## config.mk

```make
export PLATFORM = ihp-sg13g2
export DESIGN_NAME = fifo_flex
export DESIGN_NICKNAME = d
export VERILOG_FILES = /design/src/rtl/fifo_flex.sv
export SDC_FILE = /design/constraint.sdc
export NUM_CORES = 1
export LEC_CHECK = 0
export ABC_AREA = 1
export BUFFER_PORTS_ARGS = -buffer_cell sg13g2_buf_1
export CAP_MARGIN = 20
export CORE_ASPECT_RATIO = 1.5
export CORE_MARGIN = 20
export CORE_UTILIZATION = 45
export DETAILED_ROUTE_END_ITERATION = 10
export MAX_ROUTING_LAYER = Metal4
export PLACE_DENSITY = 0.75
export SLEW_MARGIN = 20
export SYNTH_ARGS = -nofsm -noshare
export SYNTH_HDL_FRONTEND = slang
export SYNTH_SLANG_ARGS = --single-unit
```

## constraint.sdc

```tcl
create_clock -name clock -period 3.1 [get_ports clock]
set_input_delay 0.62 -clock clock [delete_from_list [all_inputs] [get_ports clock]]
set_output_delay 0.62 -clock clock [all_outputs]
set_load 0.1 [all_outputs]
```

## src/rtl/fifo_flex.sv

```systemverilog
// fifo_flex: parametrised single-clock FIFO with selectable edge/level
// request strobes, first-word fall-through or registered read, an occupancy
// output, programmable almost-full/almost-empty flags, a synchronous flush and
// sticky overflow/underflow errors.
//
// Ports
//   clock, reset      rising-edge clock; asynchronous active-high reset
//   clear             synchronous flush (errors are kept)
//   err_clr           synchronous clear of overflow/underflow
//   write_en, read_en requests, edge- or level-sensitive per EDGE_MODE
//   data_in           write data, sampled on an accepted write
//   data_out          read data
//   data_valid        data_out holds valid data
//   full, empty       level == DEPTH / level == 0
//   almost_full       level >= AF_LEVEL
//   almost_empty      level <= AE_LEVEL
//   level             current occupancy
//   overflow          sticky: write strobe while full
//   underflow         sticky: read strobe while empty
module fifo_flex #(
    parameter int unsigned DATA_WIDTH = 8,
    parameter int unsigned DEPTH      = 16,
    parameter int unsigned EDGE_MODE  = 1,
    parameter int unsigned FWFT       = 1,
    parameter int unsigned AF_LEVEL   = 14,
    parameter int unsigned AE_LEVEL   = 2
) (
    input  logic                         clock,
    input  logic                         reset,
    input  logic                         clear,
    input  logic                         err_clr,
    input  logic                         write_en,
    input  logic                         read_en,
    input  logic [DATA_WIDTH-1:0]        data_in,
    output logic [DATA_WIDTH-1:0]        data_out,
    output logic                         data_valid,
    output logic                         full,
    output logic                         empty,
    output logic                         almost_full,
    output logic                         almost_empty,
    output logic [$clog2(DEPTH+1)-1:0]   level,
    output logic                         overflow,
    output logic                         underflow
);

    localparam int unsigned PW = (DEPTH > 1) ? $clog2(DEPTH) : 1;
    localparam int unsigned LW = $clog2(DEPTH + 1);
    localparam logic [PW-1:0] PTR_LAST = PW'(DEPTH - 1);

    logic [DATA_WIDTH-1:0] mem [DEPTH];

    logic [PW-1:0] wr_ptr_q, wr_ptr_d;
    logic [PW-1:0] rd_ptr_q, rd_ptr_d;
    logic [LW-1:0] level_q, level_d;
    logic          ovf_q, ovf_d;
    logic          udf_q, udf_d;

    logic wr_stb, rd_stb;
    logic wr_acc, rd_acc;

    // Explicit wrap so any DEPTH works, not just powers of two.
    function automatic logic [PW-1:0] ptr_inc(input logic [PW-1:0] p);
        return (p == PTR_LAST) ? '0 : p + 1'b1;
    endfunction

    // Request strobes. History registers keep tracking through clear so a
    // request held across a flush does not produce a second edge; they reset
    // to 0 so a request already high at reset release counts as an edge.
    if (EDGE_MODE != 0) begin : g_edge
        logic we_hist_q, re_hist_q;

        always_ff @(posedge clock or posedge reset) begin
            if (reset) begin
                we_hist_q <= 1'b0;
                re_hist_q <= 1'b0;
            end else begin
                we_hist_q <= write_en;
                re_hist_q <= read_en;
            end
        end

        assign wr_stb = write_en & ~we_hist_q;
        assign rd_stb = read_en  & ~re_hist_q;
    end else begin : g_level
        assign wr_stb = write_en;
        assign rd_stb = read_en;
    end

    // Flags come from the registered level only.
    assign full         = (level_q == LW'(DEPTH));
    assign empty        = (level_q == '0);
    assign almost_full  = (level_q >= LW'(AF_LEVEL));
    assign almost_empty = (level_q <= LW'(AE_LEVEL));
    assign level        = level_q;
    assign overflow     = ovf_q;
    assign underflow    = udf_q;

    assign wr_acc = wr_stb & ~full  & ~clear;
    assign rd_acc = rd_stb & ~empty & ~clear;

    always_comb begin
        wr_ptr_d = wr_ptr_q;
        rd_ptr_d = rd_ptr_q;
        level_d  = level_q;
        ovf_d    = ovf_q;
        udf_d    = udf_q;

        if (clear) begin
            wr_ptr_d = '0;
            rd_ptr_d = '0;
            level_d  = '0;
        end else begin
            if (wr_acc) wr_ptr_d = ptr_inc(wr_ptr_q);
            if (rd_acc) rd_ptr_d = ptr_inc(rd_ptr_q);
            case ({wr_acc, rd_acc})
                2'b10:   level_d = level_q + LW'(1);
                2'b01:   level_d = level_q - LW'(1);
                default: level_d = level_q;
            endcase
        end

        // A set condition takes priority over err_clr in the same cycle.
        if (wr_stb & full & ~clear)       ovf_d = 1'b1;
        else if (err_clr)                 ovf_d = 1'b0;
        if (rd_stb & empty & ~clear)      udf_d = 1'b1;
        else if (err_clr)                 udf_d = 1'b0;
    end

    always_ff @(posedge clock or posedge reset) begin
        if (reset) begin
            wr_ptr_q <= '0;
            rd_ptr_q <= '0;
            level_q  <= '0;
            ovf_q    <= 1'b0;
            udf_q    <= 1'b0;
        end else begin
            wr_ptr_q <= wr_ptr_d;
            rd_ptr_q <= rd_ptr_d;
            level_q  <= level_d;
            ovf_q    <= ovf_d;
            udf_q    <= udf_d;
        end
    end

    // Storage is not reset.
    always_ff @(posedge clock) begin
        if (wr_acc) mem[wr_ptr_q] <= data_in;
    end

    if (FWFT != 0) begin : g_fwft
        // Head word shown directly; forced to 0 while empty so the output
        // reads 0 out of reset even though the storage is uninitialised.
        assign data_out   = empty ? '0 : mem[rd_ptr_q];
        assign data_valid = ~empty;
    end else begin : g_regrd
        logic [DATA_WIDTH-1:0] dout_q, dout_d;
        logic                  dv_q, dv_d;

        always_comb begin
            dout_d = dout_q;
            dv_d   = 1'b0;
            if (rd_acc) begin
                dout_d = mem[rd_ptr_q];
                dv_d   = 1'b1;
            end
        end

        always_ff @(posedge clock or posedge reset) begin
            if (reset) begin
                dout_q <= '0;
                dv_q   <= 1'b0;
            end else begin
                dout_q <= dout_d;
                dv_q   <= dv_d;
            end
        end

        assign data_out   = dout_q;
        assign data_valid = dv_q;
    end

endmodule
```

## ihp-sg13g2_excerpts/config.mk

```make
# From ihp-sg13g2/config.mk (excerpt)
# The design's config.mk overrides what is set with ?=.
export DONT_USE_CELLS += \
sg13g2_lgcp_1 \
sg13g2_sighold \
sg13g2_slgcp_1 \
sg13g2_dfrbp_2
export CORE_MARGIN ?= 17.5
export PLACE_DENSITY ?= 0.65
export MIN_ROUTING_LAYER    ?= Metal2
export MAX_ROUTING_LAYER    ?= Metal5
```

## ihp-sg13g2_excerpts/tech.lef

```lef
# From ihp-sg13g2/lef/sg13g2_tech.lef (excerpt)
LAYER Metal2
  TYPE ROUTING ;
  DIRECTION VERTICAL ;
  PITCH 0.48 ;
  WIDTH 0.20 ;
END Metal2
LAYER Metal3
  TYPE ROUTING ;
  DIRECTION HORIZONTAL ;
  PITCH 0.42 ;
  WIDTH 0.20 ;
END Metal3
LAYER Metal4
  TYPE ROUTING ;
  DIRECTION VERTICAL ;
  PITCH 0.48 ;
  WIDTH 0.20 ;
END Metal4
LAYER Metal5
  TYPE ROUTING ;
  DIRECTION HORIZONTAL ;
  PITCH 0.42 ;
  WIDTH 0.20 ;
END Metal5
# From ihp-sg13g2/lef/sg13g2_stdcell.lef (excerpt)
SITE CoreSite
  CLASS CORE ;
  SIZE 0.48 BY 3.78 ;
END CoreSite
```

## ihp-sg13g2_excerpts/setRC.tcl

```tcl
# From ihp-sg13g2/setRC.tcl (excerpt)
# kohm/um and pF/um, for estimates until the routed wires are extracted.
set_layer_rc -layer Metal2 -resistance 2.53519E-03 -capacitance 1.69121E-04
set_layer_rc -layer Metal3 -resistance 1.54329E-03 -capacitance 1.82832E-04
set_layer_rc -layer Metal4 -resistance 6.31424E-04 -capacitance 1.66454E-04
set_layer_rc -layer Metal5 -resistance 6.84051E-04 -capacitance 8.57431E-05
set_wire_rc -signal -resistance 2.07259E-03 -capacitance 1.73072E-04
set_wire_rc -clock -resistance 2.48603E-03 -capacitance 1.44812E-04
```

## ihp-sg13g2_excerpts/cells.lib

```liberty
/* Parts of the Liberty data used for synthesis and timing (excerpt, values as in the source). It
   holds, for a selection of cell families, the type with the most instances after synthesis of the
   first run. Some cells of the worst setup path after layout of the first run are included. Delay
   tables are given for some arcs of that path, cut to the rows and columns near its slews and
   loads. Further tables are examples, with their first few index points only. Other cells,
   attributes and tables are omitted. */
/* ihp-sg13g2/lib/sg13g2_stdcell_typ_1p20V_25C.lib */
library (sg13g2_stdcell_typ_1p20V_25C) {
  delay_model : table_lookup;
  capacitive_load_unit (1,pf);
  leakage_power_unit : "1pW";
  time_unit : "1ns";
  voltage_unit : "1V";
  input_threshold_pct_fall : 50;
  input_threshold_pct_rise : 50;
  nom_temperature : 25;
  nom_voltage : 1.2;
  output_threshold_pct_fall : 50;
  output_threshold_pct_rise : 50;
  slew_lower_threshold_pct_fall : 20;
  slew_lower_threshold_pct_rise : 20;
  slew_upper_threshold_pct_fall : 80;
  slew_upper_threshold_pct_rise : 80;
  operating_conditions (sg13g2_stdcell_typ_1p20V_25C) {
    process : 1;
    temperature : 25;
    voltage : 1.2;
  }
  lu_table_template (TIMING_DELAY_7x7ds1) {
    variable_1 : input_net_transition;
    variable_2 : total_output_net_capacitance;
  }
  power_lut_template (passive_POWER_7x1ds1) {
    variable_1 : input_transition_time;
  }
  cell (sg13g2_a21oi_1) {
    area : 9.072;
    cell_leakage_power : 114.477;
    pin (Y) {
      direction : "output";
      function : "!((A1*A2)+B1)";
      timing () {
        related_pin : "A1";
        timing_sense : negative_unate;
        timing_type : combinational;
        cell_fall (TIMING_DELAY_7x7ds1) {
          index_1 ("0.0966, 0.174, 0.3294");
          index_2 ("0.001, 0.0234");
          values ( \
            "0.0686326, 0.176287", \
            "0.0868663, 0.213236", \
            "0.112125, 0.271752" \
          );
        }
      }
    }
    pin (A1) {
      direction : "input";
      capacitance : 0.00301392;
    }
    pin (A2) {
      direction : "input";
      capacitance : 0.00304949;
    }
    pin (B1) {
      direction : "input";
      capacitance : 0.00287829;
    }
  }
  cell (sg13g2_buf_1) {
    area : 7.2576;
    cell_leakage_power : 110.317;
    pin (X) {
      direction : "output";
      function : "A";
      timing () {
        related_pin : "A";
        timing_sense : positive_unate;
        timing_type : combinational;
        cell_rise (TIMING_DELAY_7x7ds1) {
          index_1 ("0.0186, 0.0966, 0.174, 0.3294");
          index_2 ("0.0234, 0.039, 0.0648, 0.108, 0.18");
          values ( \
            "0.115315, 0.158891, 0.230819, 0.350969, 0.551218", \
            "0.149228, 0.192875, 0.26469, 0.385024, 0.585176", \
            "0.170779, 0.214343, 0.286279, 0.406452, 0.606907", \
            "0.202704, 0.246186, 0.317797, 0.437829, 0.63809" \
          );
        }
      }
    }
    pin (A) {
      direction : "input";
      capacitance : 0.00226339;
    }
  }
  cell (sg13g2_dfrbpq_1) {
    area : 48.9888;
    cell_leakage_power : 510.516;
    pin (Q) {
      direction : "output";
      function : "IQ";
      timing () {
        related_pin : "CLK";
        timing_sense : non_unate;
        timing_type : rising_edge;
        cell_rise (TIMING_DELAY_7x7ds1) {
          index_1 ("0.0186, 0.0966, 0.174");
          index_2 ("0.001, 0.0234");
          values ( \
            "0.156312, 0.221556", \
            "0.193883, 0.259702", \
            "0.219552, 0.28525" \
          );
        }
      }
    }
    pin (CLK) {
      direction : "input";
      capacitance : 0.00276968;
      internal_power () {
        rise_power (passive_POWER_7x1ds1) {
          index_1 ("0.0186, 0.0966");
          values ( \
            "0.0110468, 0.0106605" \
          );
        }
      }
    }
    pin (D) {
      direction : "input";
      capacitance : 0.00141962;
    }
    pin (RESET_B) {
      direction : "input";
      capacitance : 0.00508666;
    }
    ff (IQ,IQN) {
      clear : "RESET_B'";
      clocked_on : "CLK";
      next_state : "D";
    }
  }
  cell (sg13g2_inv_1) {
    area : 5.4432;
    pin (Y) {
      direction : "output";
      function : "!(A)";
      timing () {
        related_pin : "A";
        timing_sense : negative_unate;
        timing_type : combinational;
        cell_rise (TIMING_DELAY_7x7ds1) {
          index_1 ("0.0186, 0.0966, 0.174");
          index_2 ("0.001, 0.0234, 0.039, 0.0648");
          values ( \
            "0.0205647, 0.0848969, 0.128137, 0.199515", \
            "0.0398334, 0.127379, 0.172342, 0.243951", \
            "0.0494593, 0.16103, 0.211237, 0.285953" \
          );
        }
      }
    }
    pin (A) {
      direction : "input";
      capacitance : 0.00286745;
    }
  }
  cell (sg13g2_nand2_1) {
    area : 7.2576;
    cell_leakage_power : 81.2456;
    pin (Y) {
      direction : "output";
      function : "!(A*B)";
    }
    pin (A) {
      direction : "input";
      capacitance : 0.00288593;
    }
    pin (B) {
      direction : "input";
      capacitance : 0.00297812;
    }
  }
  cell (sg13g2_nand3_1) {
    area : 9.072;
    pin (Y) {
      direction : "output";
      function : "!(A*B*C)";
      timing () {
        related_pin : "B";
        timing_sense : negative_unate;
        timing_type : combinational;
        cell_rise (TIMING_DELAY_7x7ds1) {
          index_1 ("0.0186, 0.0966, 0.174");
          index_2 ("0.001, 0.0234");
          values ( \
            "0.0295372, 0.0930953", \
            "0.057047, 0.136423", \
            "0.0721303, 0.171405" \
          );
        }
        cell_fall (TIMING_DELAY_7x7ds1) {
          index_1 ("0.0186, 0.0966");
          index_2 ("0.001, 0.0234");
          values ( \
            "0.0533148, 0.188643", \
            "0.0793009, 0.223065" \
          );
        }
      }
    }
    pin (A) {
      direction : "input";
      capacitance : 0.00287977;
    }
    pin (B) {
      direction : "input";
      capacitance : 0.00300949;
    }
    pin (C) {
      direction : "input";
      capacitance : 0.00297917;
    }
  }
  cell (sg13g2_o21ai_1) {
    area : 9.072;
    cell_leakage_power : 126.64;
    pin (Y) {
      direction : "output";
      function : "!((A1+A2)*B1)";
    }
    pin (A1) {
      direction : "input";
      capacitance : 0.00337155;
    }
    pin (A2) {
      direction : "input";
      capacitance : 0.0033406;
    }
    pin (B1) {
      direction : "input";
      capacitance : 0.00320963;
    }
  }
}
```

* Use of the excerpt's cells after synthesis of the first run
** Cells by type
- nand2_1 :: count 164, total area 1190.2 um^2
- dfrbpq_1 :: count 145, total area 7103.4 um^2
- o21ai_1 :: count 129, total area 1170.3 um^2
- nand3_1 :: count 84, total area 762.0 um^2
- a21oi_1 :: count 40, total area 362.9 um^2
- buf_1 :: count 37, total area 268.5 um^2
- inv_1 :: count 30, total area 163.3 um^2
- other types (20) :: count 157, total area 1569.0 um^2
- all cells :: count 786, total area 12589.7 um^2

* Cell delays on the worst setup path of the routed design of the first run
Extracted parasitics: loads include the wires, and delays are computed at the effective capacitance, not at the whole load.
** Start of the path
- Kind :: reg-to-output
- Clock arrival at the launching flip-flop :: 0.3614 ns
** Arc by arc
- dfrbpq_1 :: timing arc CLK to Q, transitions rise to rise, wire delay to the input 0.0000 ns, input transition 0.0244 ns, load capacitance 0.0142 pF, arc delay 0.1974 ns
- buf_1 :: timing arc A to X, transitions rise to rise, wire delay to the input 0.0001 ns, input transition 0.0660 ns, load capacitance 0.0305 pF, arc delay 0.1552 ns
- nand2_1 :: timing arc A to Y, transitions rise to fall, wire delay to the input 0.0001 ns, input transition 0.1300 ns, load capacitance 0.0039 pF, arc delay 0.0742 ns
- inv_1 :: timing arc A to Y, transitions fall to rise, wire delay to the input 0.0000 ns, input transition 0.0529 ns, load capacitance 0.0318 pF, arc delay 0.1268 ns
- buf_1 :: timing arc A to X, transitions rise to rise, wire delay to the input 0.0002 ns, input transition 0.1355 ns, load capacitance 0.0365 pF, arc delay 0.1964 ns
- buf_1 :: timing arc A to X, transitions rise to rise, wire delay to the input 0.0001 ns, input transition 0.1544 ns, load capacitance 0.0390 pF, arc delay 0.2084 ns
- a21oi_1 :: timing arc A1 to Y, transitions rise to fall, wire delay to the input 0.0008 ns, input transition 0.1644 ns, load capacitance 0.0050 pF, arc delay 0.1068 ns
- nand3_1 :: timing arc B to Y, transitions fall to rise, wire delay to the input 0.0000 ns, input transition 0.0722 ns, load capacitance 0.0044 pF, arc delay 0.0598 ns
- nand3_1 :: timing arc B to Y, transitions rise to fall, wire delay to the input 0.0000 ns, input transition 0.0444 ns, load capacitance 0.0042 pF, arc delay 0.0814 ns
- a21oi_1 :: timing arc A2 to Y, transitions fall to rise, wire delay to the input 0.0000 ns, input transition 0.0708 ns, load capacitance 0.0072 pF, arc delay 0.1114 ns
- buf_1 :: timing arc A to X, transitions rise to rise, wire delay to the input 0.0001 ns, input transition 0.0975 ns, load capacitance 0.1098 pF, arc delay 0.3876 ns
** End of the path
- Data arrival time :: 2.0722 ns
- Required time :: 2.4800 ns
- Path slack :: 0.4078 ns

==> run metrics, run 1 <==
number of maximum-capacitance constraint violations=0; wire length of the first global-routing pass=roughly 41000 µm; drt drc=0; pins over their fanout limit=1; WL per Instance=between 20 and 25 µm; XOR/XNOR share of the synthesized area=less than 1%; highest clock rate=between 300 and 400 MHz; GR Layer Usage Metal2=21.95%; CP max stage cell=sg13g2_buf_1; Clk network pwr share=between 30% and 40%; max incr delay on CP=just under 0.4 ns; post-route worst setup slack=0.4078 ns; Avg Synthesized Cell Area=approximately 16 µm²; CTS Root Buffer Type=sg13g2_buf_8; antenna cell count=0; Clock Skew=between 0.005 and 0.006 ns; All-Layer GR Usage=11.42%; TritonCTS buffer count=49; Critical Path End Type=output pin; Yosys top cell area share=56.42%; vias per cell=5.941; ranking of synthesized cells by area=sg13g2_dfrbpq_1 56%, sg13g2_nand2_1 9.5%, sg13g2_o21ai_1 9.3%; Final Hold Viols=0; number of buffers added for setup after CTS=0; Final Total Pwr=around 5600 µW; initial cell density of the core=a little under half; number of vias after detailed routing=around 6200; power density relative to cell area=about 360 nW/µm²; distinct cell type count after synthesis=27; cell-internal power=4347 µW; most area-hungry cell type in the Yosys netlist=sg13g2_dfrbpq_1; share of synthesized area spent on multiplexers=0%; hold_ws=0.2843 ns; CTS Hold Buffers Added=0; TritonCTS clock tree=built; # nets final=about 1000; transition at the pin with the smallest max-transition slack=between 0.4 and 0.5 ns; Post-Layout Inst Area=between 15000 and 20000 µm²; crit path max fanout=8; sum of overflow across all layers after global routing=0; Worst R2R Path Depth=14; Antenna Violating Nets Remaining=0; number of cells on the worst hold path=2; overall die height=244.9 µm; die outline width=176.6 µm; switch share=approximately 22%; clock latency of the later-clocked register in the worst-skew pair=approximately 0.37 ns; worst relative slew slack=82.12%; floorplan die area=around 43000 µm²; Metal3 Usage GRT=between 10% and 20%; worst-case vdd ir drop=0.01512 V; fin. max-slew vios=0; number of detailed-route iterations in the first pass=5; synthesized-area fraction occupied by and/or/nand/nor cells=about a quarter; top-level port count=34; Clock Path Buffers=3; clock input transition at the sequential cells of the worst setup and hold paths=roughly 0.030 ns; total of flip-flops plus latches after synthesis=approximately 150; routability congestion estimate from global placement=0.6106; outcome=complete, but fails checks; peak-usage layer in the global routing report=Metal2; cell type with the highest occurrence count on the critical path=sg13g2_buf_1; Mapped Area=between 10000 and 15000 µm²; cells along the critical path=buf_1 > nand2_1 > inv_1 > buf_1 > buf_1 > a21oi_1 > nand3_1 > nand3_1 > a21oi_1 > buf_1; detailed-placement wirelength estimate=between 15000 and 20000 µm; Pleak=about 0.83 µW; main combinational cell family by area after synthesis=simple AND/OR/NAND/NOR gates; Cells after Synth=about 790; final cycle utilization of the critical path=86.85%; violated checks=fanout limit; GRT Metal4 Usage=less than 1%; number of buffers added on ports=33; tap cells=0; Total Negative Setup Slacks=0 ns; layout cell share with drive strength beyond 1=between 8 and 9%; relative contribution of sequential cells to total power=48.0%; critical path data arrival time=approximately 2.1 ns; Setup WS pre-CTS=approximately 0.77 ns; Synth-to-Final Area Change=23.06%; combinational share of power=between 10% and 20%; category of the critical setup timing path=flop to output pin; register area share after synthesis=between 50 and 60%; Resize count post-CTS=0; placement row count=53; number of violations reported at the end of detailed-routing iteration 0=~380; overall routed net length=around 26000 µm; final setup violation count=0; Tmin final=~2.7 ns; path category of the worst min-delay check=flop to flop; post-synthesis compound-gate area fraction=between 10% and 20%; net switching power of the design=1257 µW; post-placement cell area=between 10000 and 15000 µm²; data required time at the worst endpoint=approximately 2.5 ns; number of antenna violations at the first check in global routing=0; pin count of the biggest net entering global routing=17; vias in the first global route=slightly above 6000; Critical Path Source Type=flop; area inside the core boundary=roughly 27000 µm²; Clock Sinks=145; RSZ-0062 raised after global routing=no; count of warnings emitted by yosys=1; level count of the clock H-tree=5
final timing paths:
kind                                         startpoint                          to  slack, ns
worst max-delay path            rd_ptr_q[0]$_DFFE_PP0P_                 data_out[5]       0.41
worst min-delay path                mem[4][6]$_DFFE_PP_         mem[4][6]$_DFFE_PP_       0.28
min in group asynchronous                         reset  g_edge.re_hist_q$_DFF_PP0_       0.48
worst max register to register     level[3]$_DFFE_PP0P_        level[4]$_DFFE_PP0P_       1.36
max in group asynchronous                         reset     rd_ptr_q[0]$_DFFE_PP0P_       2.30
worst min register to register      mem[4][6]$_DFFE_PP_         mem[4][6]$_DFFE_PP_       0.28
routing by layer:
layer / part of all wire, % / routed length [µm]
Metal2: 53 / 13690
Metal3: 41 / 10510
Metal4: 6.6 / 1697
Metal5: 0 / 0
per-stage QoR:
step                      cells  utilization (%)
after detailed placement    979            50.92
after floorplan             913                -
final                      1043            56.73
after global placement      979            50.92
after global routing       1043            56.73
after CTS                  1043            56.73
layout by cell type (no fill, tap or decap):
| cell | count |
|---|---|
| sg13g2_a21oi_1 | 40 |
| sg13g2_a21oi_2 | 2 |
| sg13g2_a22oi_1 | 12 |
| sg13g2_buf_1 | 112 |
| sg13g2_buf_16 | 16 |
| sg13g2_buf_8 | 33 |
| sg13g2_dfrbpq_1 | 145 |
| sg13g2_inv_1 | 45 |
| sg13g2_inv_2 | 3 |
| sg13g2_inv_4 | 1 |
| sg13g2_nand2_1 | 164 |
| sg13g2_nand2_2 | 17 |
| sg13g2_nand2b_1 | 66 |
| sg13g2_nand3_1 | 84 |
| sg13g2_nand3b_1 | 3 |
| sg13g2_nand4_1 | 1 |
| sg13g2_nor2_1 | 21 |
| sg13g2_nor2_2 | 8 |
| sg13g2_nor2b_1 | 3 |
| sg13g2_nor2b_2 | 1 |
| sg13g2_nor3_1 | 5 |
| sg13g2_nor3_2 | 3 |
| sg13g2_o21ai_1 | 129 |
| sg13g2_tiehi | 128 |
| sg13g2_xnor2_1 | 1 |
worst max-delay path: cells and delay by family (launching register included):
family | cells | cell delay [ns]
and+or+nand+nor | 3 | 0.21
buffers and inverters | 5 | 1.09
AOI/OAI and AO/OA | 2 | 0.22
DFF | 1 | 0.20
state kept, by name, indices dropped and copies added (netlist names):
register / count
g_edge.re_hist_q: 1
g_edge.we_hist_q: 1
level: 5
mem: 128
overflow: 1
rd_ptr_q: 4
underflow: 1
wr_ptr_q: 4
cells by family after synthesis:
kind of cell | after synthesis
AO/OA/AOI/OAI | 183
XOR/XNOR | 1
buffers and inverters | 80
flip-flops | 145
other | 1
AND/OR/NAND/NOR | 376
synth_stat cells, drive strengths merged:
library cell / n
xnor2: 1
nand3b: 3
dfrbpq: 145
nand2b: 66
nor2b: 4
o21ai: 129
nand3: 84
inv: 34
a22oi: 12
nand2: 181
nand4: 1
a21oi: 42
nor3: 8
buf: 46
tiehi: 1
nor2: 29
final cells by class:
type	instances	area [µm²]
clock buffer	49	1504
clock inverter	15	81.65
fill	1467	11820
inverter	34	196.0
multi-input combinational	560	4866
sequential	145	7103
tie	128	929.0
timing repair buffer	112	812.9
power by group through the flow:
stage	registers, µW	logic [µW]	clock network (µW)
2_1_floorplan	2750	492	0
3_3_place_gp	2710	686	0
3_5_place_dp	2710	689	0
4_1_cts	2690	692	2240
5_1_grt	2700	748	2330
6_report	2690	691	2220
No activity file was read; power rests on OpenSTA's default activity.
==> inputs of run 2 (changes only) <==
==> constraint.sdc (replaced) <==
create_clock -name clock -period 3.1 [get_ports clock]
set_input_delay 0.155 -clock clock [delete_from_list [all_inputs] [get_ports clock]]
set_output_delay 0.155 -clock clock [all_outputs]
set_load 0.1 [all_outputs]
==> run 2 against run 1 <==
Compared with the run above: the run still ends with fanout limit unresolved; worst hold slack got worse by 0.25 ns; sequential share of layout area decreased by 0.33 points; sequential power about the same; power about the same; worst setup slack improved by 0.38 ns; clock-buffer cell count unchanged; design area increased by 0.73%; critical path type unchanged; critical endpoint is now data_out[3]; largest cell class unchanged.
==> run metrics, run 2 (synthesized netlist as in run 1, its figures left out) <==
commonest non-fill, non-tap cell in the layout=sg13g2_nand2_1; critical path data arrival time=2.16 ns (+0.09 ns); worst flop-to-flop path endpoint=mem[11][6]$_DFFE_PP_; wire length of the first global-routing pass=40390 µm (-1.1%); worst reg2reg setup slack=1.51 ns (+0.15 ns); drt drc=0 (unchanged); # nets final=1052 (+0.77%); detailed-placement wirelength estimate=19290 µm (-1.4%); category of the critical setup timing path=flop to output pin; flip-flop count of the largest register after layout=128 (unchanged); Synth-to-Final Area Change=23.95%; WHS Endpoint=overflow$_DFFE_PP0P_; clock input transition at the sequential cells of the worst setup and hold paths=0.02 ns (about the same); final cycle utilization of the critical path=74.53% (-12 points); number of vias after detailed routing=6145 (-0.82%); number of violations reported at the end of detailed-routing iteration 0=353 (-7.3%); transition at the pin with the smallest max-transition slack=0.4430 ns (-0.005273 ns); Critical Path Source Type=flop; Worst R2R Path Depth=10 (-4); overall routed net length=25900 µm (about the same); WL per Instance=24.64 µm (-0.75%); worst-case vdd ir drop=0.005624 V (-63%); Pleak=0.8178 µW (-0.98%); final setup violation count=0 (unchanged); layout cell share with drive strength beyond 1=7.992% (-0.061 points); Total Negative Setup Slacks=0 ns (unchanged); level count of the clock H-tree=5 (unchanged); violated checks=fanout limit; Clock Path Buffers=3 (unchanged); pin count of the biggest net entering global routing=17 (unchanged); Clock Sinks=145 (unchanged); Setup WS pre-CTS=1.190 ns (+0.4239 ns); fin. max-slew vios=0 (unchanged); number of maximum-capacitance constraint violations=0 (unchanged); Tmin final=2.311 ns (-0.3816 ns); sum of overflow across all layers after global routing=0 (unchanged); crit path max fanout=8 (unchanged); data required time at the worst endpoint=2.94 ns (+0.46 ns); RSZ-0062 raised after global routing=no; TritonCTS buffer count=49 (unchanged); hold_ws=0.03849 ns (-0.2458 ns); clock latency of the later-clocked register in the worst-skew pair=0.37 ns (about the same); path category of the worst min-delay check=primary input to flop; worst hold start=clear; routability congestion estimate from global placement=0.6105 (about the same); Top Registers=mem x128, level x5; highest clock rate=432.8 MHz (+17%); number of buffers added on ports=33 (unchanged); tap cells=0 (unchanged); largest register by flop count=mem; CTS Root Buffer Type=sg13g2_buf_8; All-Layer GR Usage=11.34% (-0.075 points); Final Hold Viols=0 (unchanged); post-route worst setup slack=0.7895 ns (+0.3816 ns); pins over their fanout limit=1 (unchanged); TritonCTS clock tree=built; antenna cell count=0 (unchanged); outcome=complete, but fails checks; number of antenna violations at the first check in global routing=0 (unchanged); top-level port count=34 (unchanged); number of detailed-route iterations in the first pass=4 (-1); power density relative to cell area=359.0 nW/µm² (-0.77%); Critical Path End Type=output pin; vias in the first global route=5974 (-1.5%); number of cells on the worst hold path=4 (+2); vias per cell=5.847 (-1.6%); initial cell density of the core=46.10% (unchanged); area inside the core boundary=27310 µm² (unchanged); Worst R2R Start=level[0]$_DFFE_PP0P_; worst relative slew slack=82.33% (+0.21 points); die outline width=176.6 µm (unchanged); leading cell types in the layout, fill and taps excluded=164 x sg13g2_nand2_1, 145 x sg13g2_dfrbpq_1, 129 x sg13g2_o21ai_1, 128 x sg13g2_tiehi, 114 x sg13g2_buf_1; overall die height=244.9 µm (unchanged); Antenna Violating Nets Remaining=0 (unchanged); Clock Skew=0.005254 ns (+0.0001609 ns); placement row count=53 (unchanged); floorplan die area=43230 µm² (unchanged); Resize count post-CTS=0 (unchanged)
run 2: cell count changes in the layout (fill, tap and decap cells not counted):
cell,previous run,this run
sg13g2_dlygate4sd3_1,0,6
sg13g2_buf_1,112,114
run 2: critical path, cell delays in order (launching register included):
cell and delay [ns]:
sg13g2_dfrbpq_1 0.20, sg13g2_buf_1 0.20, sg13g2_inv_1 0.14, sg13g2_buf_1 0.17, sg13g2_buf_1 0.15, sg13g2_buf_1 0.14
sg13g2_nand2b_1 0.06, sg13g2_nand3_1 0.08, sg13g2_nand3_1 0.07, sg13g2_nand3_1 0.10, sg13g2_a21oi_1 0.09, sg13g2_buf_1 0.36
run 2: where the power goes:
part           switching, µW  internal [µW]  total (µW)
Sequential              39.6           2650        2690
Combinational            538            157         695
Clock                    673           1540        2220
Total                   1250           4350        5600
run 2: routing by layer:
layer	GRT usage, %	vias to the layer above	wire (µm)
Metal5	-	-	0
Metal4	0	0	1352
Metal3	11.75	223	10350
Metal2	22.16	2794	14200
Metal1	-	3128	-
run 2: timing repair:
item / 4_1_cts / 5_1_grt
hold buffers: 6 / 0
endpoints found under the hold margin: 7 / 0
setup buffers: 0 / 0
run 2: metrics by stage:
| stage | util, % | std cells | instance area (µm²) | total power (µW) |
|---|---|---|---|---|
| after global routing | 57.14 | 1051 | 15610 | 5762 |
| after detailed placement | 50.98 | 981 | 13920 | 3396 |
| after floorplan | - | 913 | 13510 | 3246 |
| after CTS | 57.14 | 1051 | 15610 | 5609 |
| final | 57.14 | 1051 | 15610 | 5602 |
| after global placement | 50.98 | 981 | 13920 | 3392 |
run 2: how the worst max path moves through the flow:
| stage | startpoint | endpoint | slack (ns) |
|---|---|---|---|
| global route | rd_ptr_q[0]$_DFFE_PP0P_ | data_out[3] | 0.60 |
| CTS | rd_ptr_q[0]$_DFFE_PP0P_ | data_out[3] | 0.77 |
| floorplan | level[3]$_DFFE_PP0P_ | data_out[0] | 1.11 |
| detailed placement | rd_ptr_q[0]$_DFFE_PP0P_ | data_out[3] | 1.19 |
| global placement | rd_ptr_q[0]$_DFFE_PP0P_ | data_out[4] | 1.23 |
| finish | rd_ptr_q[0]$_DFFE_PP0P_ | data_out[3] | 0.79 |
run 2: final cells by class:
class,count,area (µm²)
Clock buffer,49,1504
Fill cell,1481,11700
Inverter,34,196.0
Tie cell,128,929.0
Sequential cell,145,7103
Clock inverter,15,81.65
Multi-Input combinational cell,560,4866
Timing Repair Buffer,120,925.3
==> inputs of run 3 (changes only) <==
--- a/config.mk
+++ b/config.mk
@@ -5,7 +5,7 @@
 export SDC_FILE = /design/constraint.sdc
 export NUM_CORES = 1
 export LEC_CHECK = 0
-export ABC_AREA = 1
+export ABC_AREA = 0
 export BUFFER_PORTS_ARGS = -buffer_cell sg13g2_buf_1
 export CAP_MARGIN = 20
 export CORE_ASPECT_RATIO = 1.5
==> constraint.sdc (replaced) <==
create_clock -name clock -period 2.2 [get_ports clock]
set_input_delay 0.11 -clock clock [delete_from_list [all_inputs] [get_ports clock]]
set_output_delay 0.11 -clock clock [all_outputs]
set_load 0.1 [all_outputs]
==> run 3 against run 2 <==
Compared with the run above: register-to-register slack got worse by 1.1 ns; synthesized cell count decreased by 35%; combinational power increased by 42%; die area increased by 1.4%; the flow still finishes with violations (fanout limit); power increased by 41%; first-iteration DRC count decreased by 19%; critical path type unchanged; critical path depth decreased by 5; highest routed layer unchanged; clock-buffer cell count unchanged; design area decreased by 0.98%; sequential share of layout area increased by 0.45 points; flip-flop and latch count unchanged; core utilization decreased by 0.95 points.
==> run metrics, run 3 <==
outcome=complete, but fails checks; violated checks=fanout limit; hold_ws=0.01953 ns (-0.01896 ns); register area share after synthesis=55.44% (-0.98 points); Tmin final=slightly above 2 ns; Critical Path Source Type=flop; power density relative to cell area=510.7 nW/µm² (+42%); count of warnings emitted by yosys=1 (unchanged); top-level port count=34 (unchanged); die outline width=177.8 µm (+0.68%); Total Negative Setup Slacks=0 ns (unchanged); path category of the worst min-delay check=primary input to flop; Synth-to-Final Area Change=20.60%; pins over their fanout limit=1 (unchanged); number of detailed-route iterations in the first pass=4 (unchanged); Antenna Violating Nets Remaining=0 (unchanged); Cell Count, Final, Fillers Out=733 (-30%); most instantiated cells after synthesis=145 x sg13g2_dfrbpq_1, 137 x sg13g2_mux2_1, 32 x sg13g2_buf_1, 32 x sg13g2_mux4_1, 26 x sg13g2_o21ai_1; total of flip-flops plus latches after synthesis=145 (unchanged); final setup violation count=0 (unchanged); Clock Path Buffers=3 (unchanged); number of buffers added for setup after CTS=0 (unchanged); TritonCTS clock tree=built; Clk network pwr share=39.4% (-0.2 points); net switching power of the design=1629 µW (+30%); sum of overflow across all layers after global routing=0 (unchanged); combinational share of power=12.5% (about the same); tap cells=0 (unchanged); cell-internal power=6262 µW (+44%); number of buffers added on ports=33 (unchanged); switch share=20.64% (-1.7 points); vias in the first global route=4729 (-21%); overall die height=246.7 µm (+0.74%); crit path max fanout=8 (unchanged); Clock Skew=0.004601 ns (-0.0006530 ns); worst relative slew slack=64.35% (-18 points); fin. max-slew vios=0 (unchanged); # nets final=734 (-30%); floorplan die area=43850 µm² (+1.4%); category of the critical setup timing path=flop to output pin; level count of the clock H-tree=5 (unchanged); Setup WS pre-CTS=0.3968 ns (-0.7928 ns); Avg Synthesized Cell Area=25.03 µm² (+56%); antenna cell count=0 (unchanged); number of vias after detailed routing=4509 (-27%); Clock Sinks=145 (unchanged); transition at the pin with the smallest max-transition slack=0.8938 ns (+0.4507 ns); RSZ-0062 raised after global routing=no; Mapped Area=12810 µm² (+1.8%); highest clock rate=about 490 MHz; initial cell density of the core=46.59% (+0.49 points); detailed-placement wirelength estimate=16120 µm (-16%); pin count of the biggest net entering global routing=17 (unchanged); number of maximum-capacitance constraint violations=0 (unchanged); Pleak=0.8601 µW (+5.2%); data required time at the worst endpoint=2.09 ns (-0.85 ns); library cell with the highest instance count after synthesis=sg13g2_dfrbpq_1; main combinational cell family by area after synthesis=multiplexers; Final Hold Viols=0 (unchanged); vias per cell=6.151 (+5.2%); relative contribution of sequential cells to total power=48.1% (about the same); number of antenna violations at the first check in global routing=0 (unchanged); post-route worst setup slack=0.1665 ns (-0.6229 ns); post-synthesis compound-gate area fraction=3.044% (-10 points); Top Registers=mem x128, level x5; commonest non-fill, non-tap cell in the layout=sg13g2_dfrbpq_1; flip-flop count of the largest register after layout=128 (unchanged); number of violations reported at the end of detailed-routing iteration 0=287 (-19%); area inside the core boundary=27500 µm² (+0.70%); most area-hungry cell type in the Yosys netlist=sg13g2_dfrbpq_1; share of synthesized area spent on multiplexers=28.92% (+29 points); final cycle utilization of the critical path=between 90% and 100%; TritonCTS buffer count=49 (unchanged); Yosys top cell area share=55.44% (-0.98 points); leading cell types in the layout, fill and taps excluded=145 x sg13g2_dfrbpq_1, 137 x sg13g2_mux2_1, 128 x sg13g2_tiehi, 71 x sg13g2_buf_1, 34 x sg13g2_buf_8; overall routed net length=21820 µm (-16%); All-Layer GR Usage=9.417% (-1.9 points); clock input transition at the sequential cells of the worst setup and hold paths=0.03 ns (about the same); synthesized-area fraction occupied by and/or/nand/nor cells=6.174% (-19 points); critical path data arrival time=1.92 ns (-0.24 ns); Cells after Synth=512 (-35%); WL per Instance=29.76 µm (+21%); drt drc=0 (unchanged); CTS Root Buffer Type=sg13g2_buf_8; distinct cell type count after synthesis=35 (+30%); ranking of synthesized cells by area=sg13g2_dfrbpq_1 55%, sg13g2_mux2_1 19%, sg13g2_mux4_1 9.5%; XOR/XNOR share of the synthesized area=0.5664% (+0.45 points); routability congestion estimate from global placement=0.5735 (-6.1%); worst-case vdd ir drop=0.008805 V (+57%); placement row count=53 (unchanged); most common flop cell mapped by yosys=sg13g2_dfrbpq_1; layout cell share with drive strength beyond 1=10.23% (+2.2 points); largest register by flop count=mem; wire length of the first global-routing pass=33670 µm (-17%); cell count after placement=659 (-33%); Final Total Pwr=7891 µW (+41%); clock latency of the later-clocked register in the worst-skew pair=0.37 ns (about the same); Critical Path End Type=output pin
==> run 3: power by group through the flow <==
stage | combinational [µW] | clock (µW) | sequential, µW
floorplan | 776 | 0 | 3850
global placement | 964 | 0 | 3820
detailed placement | 971 | 0 | 3830
CTS | 990 | 3130 | 3800
global route | 1040 | 3260 | 3810
finish | 987 | 3110 | 3800
==> run 3: critical path, cell delays in order (launching register included) <==
cell	delay (ns)
sg13g2_dfrbpq_1	0.37
sg13g2_buf_1	0.28
sg13g2_mux4_1	0.29
sg13g2_mux2_1	0.12
sg13g2_o21ai_1	0.12
sg13g2_a21oi_2	0.06
sg13g2_buf_1	0.31
==> run 3: kinds of logic (layout without fill, tap and decap cells) <==
| logic type | Yosys count | after routing |
|---|---|---|
| buffers and inverters | 67 | 161 |
| AND/OR/NAND/NOR | 83 | 83 |
| XOR/XNOR | 5 | 5 |
| other | 1 | 128 |
| multiplexers | 169 | 169 |
| flip-flops | 145 | 145 |
| AO/OA/AOI/OAI | 42 | 42 |
==> run 3: stage by stage <==
stage	utilization (%)	area, µm²
6_report	56.19	15450
5_1_grt	56.19	15450
3_3_place_gp	49.82	13700
2_1_floorplan	-	13780
3_5_place_dp	49.82	13700
4_1_cts	56.18	15450
==> run 3: cell type report <==
class                   instances  area, µm²
multi-input cells             299       5002
repair buffers                 90      785.6
fillers                      1392      12050
tie cells                     128      929.0
flip-flops and latches        145       7103
clock inverters                15      81.65
clock buffers                  49       1504
inverters                       7      47.17
==> run 3: per-layer routing <==
layer | track usage [%] | wire length (µm)
Metal5 | - | 0
Metal4 | 0.1013 | 706
Metal3 | 9.470 | 8292
Metal2 | 18.67 | 12820
==> run 3: repair_timing <==
item	in CTS	in global routing
endpoints found under the setup margin	0	2
resized for setup	0	2
hold buffers	10	0
endpoints found under the hold margin	23	0
==> run 3: worst paths after layout <==
kind,startpoint,end,slack (ns),cells past startpoint
min,data_in[5],mem[9][5]$_DFFE_PP_,0.02,2
min reg2reg,underflow$_DFFE_PP0P_,underflow$_DFFE_PP0P_,0.29,2
max in group asynchronous,reset,level[0]$_DFFE_PP0P_,1.56,4
max reg2reg,g_edge.we_hist_q$_DFF_PP0_,mem[6][4]$_DFFE_PP_,0.41,6
min in group asynchronous,reset,g_edge.we_hist_q$_DFF_PP0_,0.34,3
max,rd_ptr_q[1]$_DFFE_PP0P_,data_out[1],0.17,6
